## config.mk

```make
export PLATFORM = ihp-sg13g2
export DESIGN_NAME = mealy_win_stat
export DESIGN_NICKNAME = d
export VERILOG_FILES = /design/src/rtl/mealy_win_pkg.sv /design/src/rtl/mealy_win_report.sv /design/src/rtl/mealy_win_stat.sv
export SDC_FILE = /design/constraint.sdc
export NUM_CORES = 1
export LEC_CHECK = 0
export ABC_CLOCK_PERIOD_IN_PS = 1200
export BUFFER_PORTS_ARGS = -buffer_cell sg13g2_buf_2
export CORE_ASPECT_RATIO = 0.6
export CORE_MARGIN = 22
export CORE_UTILIZATION = 50
export CTS_CLUSTER_DIAMETER = 120
export DETAILED_ROUTE_END_ITERATION = 12
export GPL_TIMING_DRIVEN = 0
export HOLD_SLACK_MARGIN = 0.06
export PLACE_DENSITY_LB_ADDON = 0.12
export RECOVER_POWER = 100
export SYNTH_ARGS = -nofsm -noshare
export SYNTH_HDL_FRONTEND = slang
export SYNTH_SLANG_ARGS = --single-unit
```

## constraint.sdc

```tcl
create_clock -name clk -period 1.2 [get_ports clk]
set_input_delay 0.06 -clock clk [delete_from_list [all_inputs] [get_ports clk]]
set_output_delay 0.06 -clock clk [all_outputs]
set_load 0.01 [all_outputs]
```

## src/rtl/mealy_win_pkg.sv

```systemverilog
// Shared types for the mealy windowed hit statistics stage.
// MEALY_WIN_GAP_EN adds the minimum hit gap field to the report payload.
package mealy_win_pkg;

    localparam int unsigned WIN_IDX_W = 8;
    // Count fields travel at this width; narrower counters are zero-extended into it.
    localparam int unsigned RPT_CNT_W = 32;

    typedef enum logic {
        IDLE = 1'b0,
        RUN  = 1'b1
    } win_state_e;

    typedef struct packed {
        logic [RPT_CNT_W-1:0] hits;
        logic [WIN_IDX_W-1:0] win_idx;
        logic                 lost;
`ifdef MEALY_WIN_GAP_EN
        logic [RPT_CNT_W-1:0] min_gap;
`endif
    } win_rpt_t;

endpackage

```

## src/rtl/mealy_win_report.sv

```systemverilog
// Report holding register with valid/ready handshake and sticky loss flag.
// MEALY_WIN_GAP_EN adds the rpt_min_gap field.
module mealy_win_report
    import mealy_win_pkg::*;
#(
    parameter int unsigned CNT_W = 9
) (
    input  logic                 clk,
    input  logic                 rst_n,
    input  logic                 load,
    input  win_rpt_t             rpt_d,
    input  logic                 rpt_ready,
    output logic                 rpt_valid,
    output logic [CNT_W-1:0]     rpt_hits,
    output logic [WIN_IDX_W-1:0] rpt_win_idx,
    output logic                 rpt_lost
`ifdef MEALY_WIN_GAP_EN
    ,
    output logic [CNT_W-1:0]     rpt_min_gap
`endif
);

    logic             lost_pend;
    logic             can_load_c;
    logic [CNT_W-1:0] hits_sat_c;

    // A new report may load when the slot is empty or is being drained this edge.
    assign can_load_c = !rpt_valid || rpt_ready;
    assign hits_sat_c = (|(rpt_d.hits >> CNT_W)) ? '1 : rpt_d.hits[CNT_W-1:0];

`ifdef MEALY_WIN_GAP_EN
    logic [CNT_W-1:0] gap_sat_c;
    assign gap_sat_c = (|(rpt_d.min_gap >> CNT_W)) ? '1 : rpt_d.min_gap[CNT_W-1:0];
`endif

    always_ff @(posedge clk) begin
        if (!rst_n) begin
            rpt_valid   <= 1'b0;
            rpt_hits    <= '0;
            rpt_win_idx <= '0;
            rpt_lost    <= 1'b0;
            lost_pend   <= 1'b0;
`ifdef MEALY_WIN_GAP_EN
            rpt_min_gap <= '0;
`endif
        end else if (load && can_load_c) begin
            rpt_valid   <= 1'b1;
            rpt_hits    <= hits_sat_c;
            rpt_win_idx <= rpt_d.win_idx;
            rpt_lost    <= rpt_d.lost | lost_pend;
            lost_pend   <= 1'b0;
`ifdef MEALY_WIN_GAP_EN
            rpt_min_gap <= gap_sat_c;
`endif
        end else if (load) begin
            lost_pend <= 1'b1;
        end else if (rpt_valid && rpt_ready) begin
            rpt_valid <= 1'b0;
        end
    end

endmodule

```

## src/rtl/mealy_win_stat.sv

```systemverilog
// Windowed hit statistics downstream of the mealy detector: FSM, sample/hit counters.
// MEALY_WIN_GAP_EN adds minimum hit-gap tracking and the rpt_min_gap port.
module mealy_win_stat
    import mealy_win_pkg::*;
#(
    parameter int unsigned WIN_LEN = 256,
    parameter int unsigned CNT_W   = 9
) (
    input  logic                 clk,
    input  logic                 rst_n,
    input  logic                 start,
    input  logic                 stop,
    input  logic                 k,
    input  logic                 k_en,
    output logic                 busy,
    output logic                 rpt_valid,
    input  logic                 rpt_ready,
    output logic [CNT_W-1:0]     rpt_hits,
    output logic [WIN_IDX_W-1:0] rpt_win_idx,
    output logic                 rpt_lost
`ifdef MEALY_WIN_GAP_EN
    ,
    output logic [CNT_W-1:0]     rpt_min_gap
`endif
);

    localparam int unsigned      SMP_W    = $clog2(WIN_LEN);
    localparam logic [SMP_W-1:0] SMP_LAST = SMP_W'(WIN_LEN - 1);

    if (WIN_LEN < 2 || CNT_W < $clog2(WIN_LEN + 1) || CNT_W > RPT_CNT_W) begin : g_bad_cfg
        $error("mealy_win_stat: illegal WIN_LEN/CNT_W combination");
    end

    win_state_e           state;
    logic [SMP_W-1:0]     smp_cnt;
    logic [CNT_W-1:0]     hit_cnt;
    logic [WIN_IDX_W-1:0] win_idx;
    logic                 win_end_c;
    logic [CNT_W-1:0]     hit_sum_c;
    win_rpt_t             rpt_d_c;

    // stop outranks a coinciding window end, so the window is discarded.
    assign win_end_c = (state == RUN) && !stop && k_en && (smp_cnt == SMP_LAST);
    assign hit_sum_c = (k && (hit_cnt != '1)) ? hit_cnt + CNT_W'(1) : hit_cnt;

`ifdef MEALY_WIN_GAP_EN
    logic [CNT_W-1:0] since_cnt;
    logic [CNT_W-1:0] min_gap;
    logic             seen_hit;
    logic [CNT_W-1:0] min_nxt_c;

    // Minimum including the current sample, so the window-end sample is counted.
    assign min_nxt_c = (k && seen_hit && (since_cnt < min_gap)) ? since_cnt : min_gap;
`endif

    always_comb begin
        rpt_d_c         = '0;
        rpt_d_c.hits    = RPT_CNT_W'(hit_sum_c);
        rpt_d_c.win_idx = win_idx;
        rpt_d_c.lost    = 1'b0;
`ifdef MEALY_WIN_GAP_EN
        rpt_d_c.min_gap = RPT_CNT_W'(min_nxt_c);
`endif
    end

    always_ff @(posedge clk) begin
        if (!rst_n) begin
            state   <= IDLE;
            busy    <= 1'b0;
            smp_cnt <= '0;
            hit_cnt <= '0;
            win_idx <= '0;
`ifdef MEALY_WIN_GAP_EN
            since_cnt <= '0;
            min_gap   <= '1;
            seen_hit  <= 1'b0;
`endif
        end else begin
            unique case (state)
                IDLE: begin
                    if (start) begin
                        state   <= RUN;
                        busy    <= 1'b1;
                        smp_cnt <= '0;
                        hit_cnt <= '0;
                        win_idx <= '0;
`ifdef MEALY_WIN_GAP_EN
                        since_cnt <= '0;
                        min_gap   <= '1;
                        seen_hit  <= 1'b0;
`endif
                    end
                end
                RUN: begin
                    if (stop) begin
                        state <= IDLE;
                        busy  <= 1'b0;
                    end else if (win_end_c) begin
                        smp_cnt <= '0;
                        hit_cnt <= '0;
                        win_idx <= win_idx + WIN_IDX_W'(1);
`ifdef MEALY_WIN_GAP_EN
                        since_cnt <= '0;
                        min_gap   <= '1;
                        seen_hit  <= 1'b0;
`endif
                    end else if (k_en) begin
                        smp_cnt <= smp_cnt + SMP_W'(1);
                        hit_cnt <= hit_sum_c;
`ifdef MEALY_WIN_GAP_EN
                        if (k) begin
                            since_cnt <= CNT_W'(1);
                            seen_hit  <= 1'b1;
                            min_gap   <= min_nxt_c;
                        end else if (since_cnt != '1) begin
                            since_cnt <= since_cnt + CNT_W'(1);
                        end
`endif
                    end
                end
            endcase
        end
    end

    mealy_win_report #(
        .CNT_W(CNT_W)
    ) u_report (
        .clk         (clk),
        .rst_n       (rst_n),
        .load        (win_end_c),
        .rpt_d       (rpt_d_c),
        .rpt_ready   (rpt_ready),
        .rpt_valid   (rpt_valid),
        .rpt_hits    (rpt_hits),
        .rpt_win_idx (rpt_win_idx),
        .rpt_lost    (rpt_lost)
`ifdef MEALY_WIN_GAP_EN
        ,
        .rpt_min_gap (rpt_min_gap)
`endif
    );

endmodule

```

==> metrics, run 1 <==
DRC Markers 0; crit path kind reg -> reg; pins over their fanout limit 0; Die Y 114.8 um; initial antenna violation count 0; first-pass GRT wire length 12.77 mm; CP top delay family simple AND/OR/NAND/NOR gates; Yosys warning total 1; # setup viols final 4; Clk Latency, worst-skew pair 0.23 ns; Num CTS Buffers 9; part of the cycle the worst path needs 106.0%; slew of the pin with the lowest slew margin 0.2341 ns; dominant synthesized flop cell dfrbpq_1; Arrival @ worst endpoint 1.39 ns; count leader, synth dfrbpq_1; largest net degree at the start of global routing 9; HPWL after DPL 5.931 mm; nets@finish 389; Pleak about 0.18 uW; Post-Synthesis Cells 249; Max IR drop VDD 9.162 mV; critical path peak fanout 3; Worst path slowest cell dfrbpq_2; die area 18,590 um^2; area delta synth->final 31.70%; Final Max Slew Viols 0; storage element area 2319 um^2; gr usage total 6.192%; Crit path buffers/inverters 3; worst hold slack 0.07367 ns; max capacitance violation total 0; CTS tree built; worst endpoint required time ~1.3 ns; RSZ-0062 raised after global routing yes; CP peak stage delay about 0.19 ns; DR pass1 iterations 4; Die X ~160 um; post-synth top area cell dfrbpq_1; Yosys reg bits 47; Setup crit end kind flop; Cell variety after synth 28; Min-Delay Path Class in -> reg; Worst Setup Slack, final -0.07148 ns; share of post-route cells with drive strength above 1 15.75%; Ports 27; Synth top area share a little under three fifths; crit path launch type flop; Final Total Pwr 2850 uW; clock root cell buf_4; failing checks setup timing; port bufs 25; clk slew on worst S/H paths around 0.050 ns; worst path cell trace nand4_1, buf_1, nor4_2, buf_2, nand4_1, buf_1, or3_1, a21oi_1; Initial Utilization 52.15%; H-tree levels 3; Syn Std Cell Area 4173 um^2; Max Freq about 790 MHz; post-route ant nets 0; status finished with violations; CTS sink cnt 47; row count 18; Slew HR between 90% and 100%; Vias 2,042; number of global-route vias before repair 2,123; multi-input logic area between 1500 and 2000 um^2; CTS max path bufs 2; GR Overflow Total 0; wire length per cell 22.32 um; Synth Area per Inst 16.76 um^2; core footprint approximately 8000 um^2; Final Routed Wirelength 8.503 mm; largest cells by area after synthesis dfrbpq_1 55%, nand2_1 6.6%, a21oi_1 5.9%, o21ai_1 4.8%, nor2_1 4.5%; # Taps 0; PD cells 518.5 nW/um^2; register area share after synthesis a little under three fifths; DRT iter0 DRCs 65; crit path time final 1.271 ns; Final GP Congestion 0.4987; Setup Skew 0.006306 ns; most instantiated cells after synthesis 47 x dfrbpq_1, 38 x nand2_1, 27 x a21oi_1; vias per cell 5.360; count of final hold-check violations 0; ant diodes 0; layout filler cell count 417
==> registers in the layout (all words and copies together), names as in the netlist <==
name	cells
hit_cnt	9
u_report.lost_pend	1
state	1
smp_cnt	8
u_report.rpt_win_idx	8
u_report.rpt_valid	1
win_idx	8
busy	1
u_report.rpt_hits	9
u_report.rpt_lost	1
==> metrics by stage <==
| step | utilization [%] | worst slack, ns | area [um^2] | cells | TNS (ns) |
|---|---|---|---|---|---|
| after floorplan | - | 0.04004 | 4507 | 295 | 0 |
| after global placement | 59.16 | -0.2362 | 4734 | 320 | -3.256 |
| after detailed placement | 59.89 | -0.5500 | 4792 | 328 | -10.88 |
| after CTS | 65.22 | -0.06534 | 5218 | 360 | -0.2851 |
| after global routing | 68.68 | -0.1944 | 5496 | 381 | -1.947 |
| final | 68.68 | -0.07148 | 5496 | 381 | -0.2039 |
==> worst min-delay path, cell delays in order <==
cell and delay [ns]:
buf_2 0.06, nand2_1 0.05, nand2_1 0.04, a21oi_1 0.06
==> metal layers <==
layer | track usage, % | routed length, um
Metal5 | 0 | 0
Metal4 | 0 | 101
Metal3 | 11.05 | 4149
Metal2 | 14.12 | 4251
==> report_power, final <==
group | switching [uW] | internal [uW]
sequential | 3.68 | 2120
clock | 345 | 278
combinational | 68.9 | 32.2
==> worst paths after layout <==
check                             to                    start  slack (ns)  depth (start not counted)
min                             busy                     stop        0.07                          4
max                       win_idx[7]               smp_cnt[3]       -0.07                          8
max reg2reg               win_idx[7]               smp_cnt[3]       -0.07                          8
min reg2reg  u_report.rpt_win_idx[1]  u_report.rpt_win_idx[1]        0.30                          2
==> placed cells by master (no fill, tap or decap), drive strengths merged, types with 4 or more instances in the layout <==
cell type	count
nand2b	6
and4	4
nand3	12
nor2	26
inv	6
a21oi	27
nand4	9
nand2	38
o21ai	22
buf	95
xor2	11
tiehi	47
dfrbpq	47
and2	5
nor2b	5
==> what timing repair did <==
item	4_1_cts	5_1_grt
endpoints found under the hold margin	1	0
setup buffers	22	25
pin swaps	10	22
endpoints found under the setup margin	44	44
hold buffers	1	0
resized for setup	29	25
==> layout make-up <==
class / count / area share [%]
buffer: 10 / 2.608
clock buffer: 9 / 2.377
clock inverter: 1 / 0.09904
inverter: 5 / 0.5282
multi-input combinational: 185 / 32.85
sequential: 47 / 42.19
tie: 47 / 6.207
timing repair buffer: 77 / 13.14
==> cell families after synthesis <==
| logic type | synth area share (%) |
|---|---|
| other | 0.1739 |
| AO/OA/AOI/OAI | 11.83 |
| XOR/XNOR | 4.870 |
| flip-flops | 55.17 |
| multiplexers | 0.4348 |
| buffers and inverters | 3.130 |
| AND/OR/NAND/NOR | 24.39 |
Power figures use the tool's default switching activity.
==> inputs of run 2 (changes only) <==
CORE_UTILIZATION = 38   (was 50)
SETUP_SLACK_MARGIN = 0.05   (was default)
==> metrics, run 2 (synthesized netlist as in run 1, its figures left out) <==
# setup viols final 21 (+17); CP startpoint smp_cnt[4]; Arrival @ worst endpoint 1.43 ns (+0.04 ns); GR Overflow Total 0 (unchanged); port bufs 25 (unchanged); area delta synth->final 47.39%; Min-Delay Path Class in -> reg; Ports 27 (unchanged); share of post-route cells with drive strength above 1 30.38% (+15 points); RSZ-0062 raised after global routing yes; storage element area 2313 um^2 (-0.23%); Worst path slowest cell dfrbpq_2; Final Max Slew Viols 0 (unchanged); FF-to-FF End win_idx[3]; crit path kind reg -> reg; Clk Latency, worst-skew pair 0.23 ns (about the same); H-tree levels 3 (unchanged); Pleak 0.3187 uW (+76%); nets@finish 403 (+3.6%); Vias 2,084 (+2.1%); HPWL after DPL 6.117 mm (+3.1%); busiest grt layer Metal2; critical path peak fanout 3 (unchanged); Max Freq 757.1 MHz (-3.7%); largest net degree at the start of global routing 9 (unchanged); slew of the pin with the lowest slew margin 0.2785 ns (+0.04433 ns); multi-input logic area 1998 um^2 (+11%); max capacitance violation total 0 (unchanged); layout filler cell count 611 (+47%); first-pass GRT wire length 13.74 mm (+7.6%); crit path launch type flop; DRT iter0 DRCs 62 (-4.6%); status finished with violations; number of global-route vias before repair 2,265 (+6.7%); vias per cell 5.276 (-1.6%); PD cells 469.4 nW/um^2 (-9.5%); wire length per cell 23.01 um (+3.1%); post-route ant nets 0 (unchanged); CTS sink cnt 47 (unchanged); row count 21 (+3); Num CTS Buffers 9 (unchanged); Max IR drop VDD 5.316 mV (-42%); Metal4 Track Usage GR 0% (unchanged); Final GP Congestion 0.4654 (-6.7%); Worst Setup Slack, final -0.1209 ns (-0.04939 ns); GRT Metal3 Usage 10.54% (-0.51 points); Hold Path Cell Cnt 4 (unchanged); commonest non-fill, non-tap cells in the layout 54 x buf_1, 47 x tiehi, 41 x dfrbpq_1; worst endpoint required time 1.31 ns (about the same); ant diodes 0 (unchanged); initial antenna violation count 0 (unchanged); CTS tree built; failing checks setup timing; commonest non-fill, non-tap cell in the layout buf_1; clock root cell buf_4; DRC Markers 0 (unchanged); gr usage total 5.508% (-0.68 points); DR pass1 iterations 4 (unchanged); post-layout util 57.45% (-11 points); clk slew on worst S/H paths 0.05 ns (about the same); Setup crit end kind flop; Setup Skew 0.002544 ns (-0.003763 ns); Final Total Pwr 2887 uW (+1.3%); crit path to win_idx[3]; Regs by FF count hit_cnt: 9 flops, u_report.rpt_hits: 9 flops; count of final hold-check violations 0 (unchanged); die area 22,440 um^2 (+21%); CTS max path bufs 2 (unchanged); worst path cell trace nand4_1, buf_2, nor4_2, buf_2, buf_1, buf_8, nand4_1, xor2_1, nor2_1; Die X 179.3 um (+11%); Slew HR 88.89% (-1.8 points); Reg2Reg Depth 9 (+1); FF-to-FF Start smp_cnt[4]; Die Y 125.2 um (+9.1%); core footprint 10,710 um^2 (+34%); CP peak stage delay 0.19 ns (about the same); # Taps 0 (unchanged); Initial Utilization 38.98% (-13 points); GR Layer Usage Metal2 11.54% (-2.6 points); R2R setup slack -0.12 ns (-0.05 ns); Final Routed Wirelength 9.088 mm (+6.9%); part of the cycle the worst path needs 110.1% (+4.1 points); pins over their fanout limit 0 (unchanged); crit path time final 1.321 ns (+0.04939 ns)
## run 2: layer usage
layer	wire, um	vias to the layer above
Metal1	-	1138
Metal2	4356	929
Metal3	4685	17
Metal4	46	0
Metal5	0	-
## run 2: what timing repair did
item                                    in CTS  in global routing
hold endpoints to repair                     2                  0
endpoints found under the setup margin      45                 45
setup buffers                               48                 12
resized for setup                           66                 68
pin swaps                                   26                 35
hold buffers                                 2                  0
## run 2: critical path: cells and delay by family (launching register included)
kind	cells	cell delay, ns
xor gates and xnor gates	1	0.12
buffers and inverters	4	0.44
DFF	1	0.19
and+or+nand+nor	4	0.45
## run 2: how the worst min path moves through the flow
stage,slack [ns],end,start
global route,0.11,busy,stop
CTS,0.08,busy,stop
floorplan,0.18,hit_cnt[0],k
global placement,0.28,u_report.rpt_hits[4],u_report.rpt_hits[4]
detailed placement,0.28,u_report.rpt_hits[4],u_report.rpt_hits[4]
finish,0.09,busy,stop
## run 2: area by class of cell
class	instances	share of cell area, %
flip-flops and latches	47	37.61
multi-input cells	185	32.48
repair buffers	91	19.09
tie cells	47	5.546
plain buffers	10	2.419
clock buffers	9	2.124
inverters	5	0.6490
clock inverters	1	0.08850
## run 2: power by group
group	switching, uW	internal (uW)	total, uW
clock	345	278	624
combinational	80.5	58.3	139
sequential	3.54	2120	2120
## run 2: through the flow
stage / cells / setup TNS (ns) / worst slack (ns) / hold slack (ns) / area [um^2]
global placement: 320 / -4.092 / -0.2274 / 0.2758 / 4734
global route: 395 / -3.044 / -0.1628 / 0.1103 / 6151
finish: 395 / -0.7601 / -0.1209 / 0.09429 / 6151
detailed placement: 328 / -11.24 / -0.4909 / 0.2810 / 4792
floorplan: 295 / 0 / 0.05368 / 0.1788 / 4507
CTS: 387 / -0.1587 / -0.04540 / 0.08328 / 5715
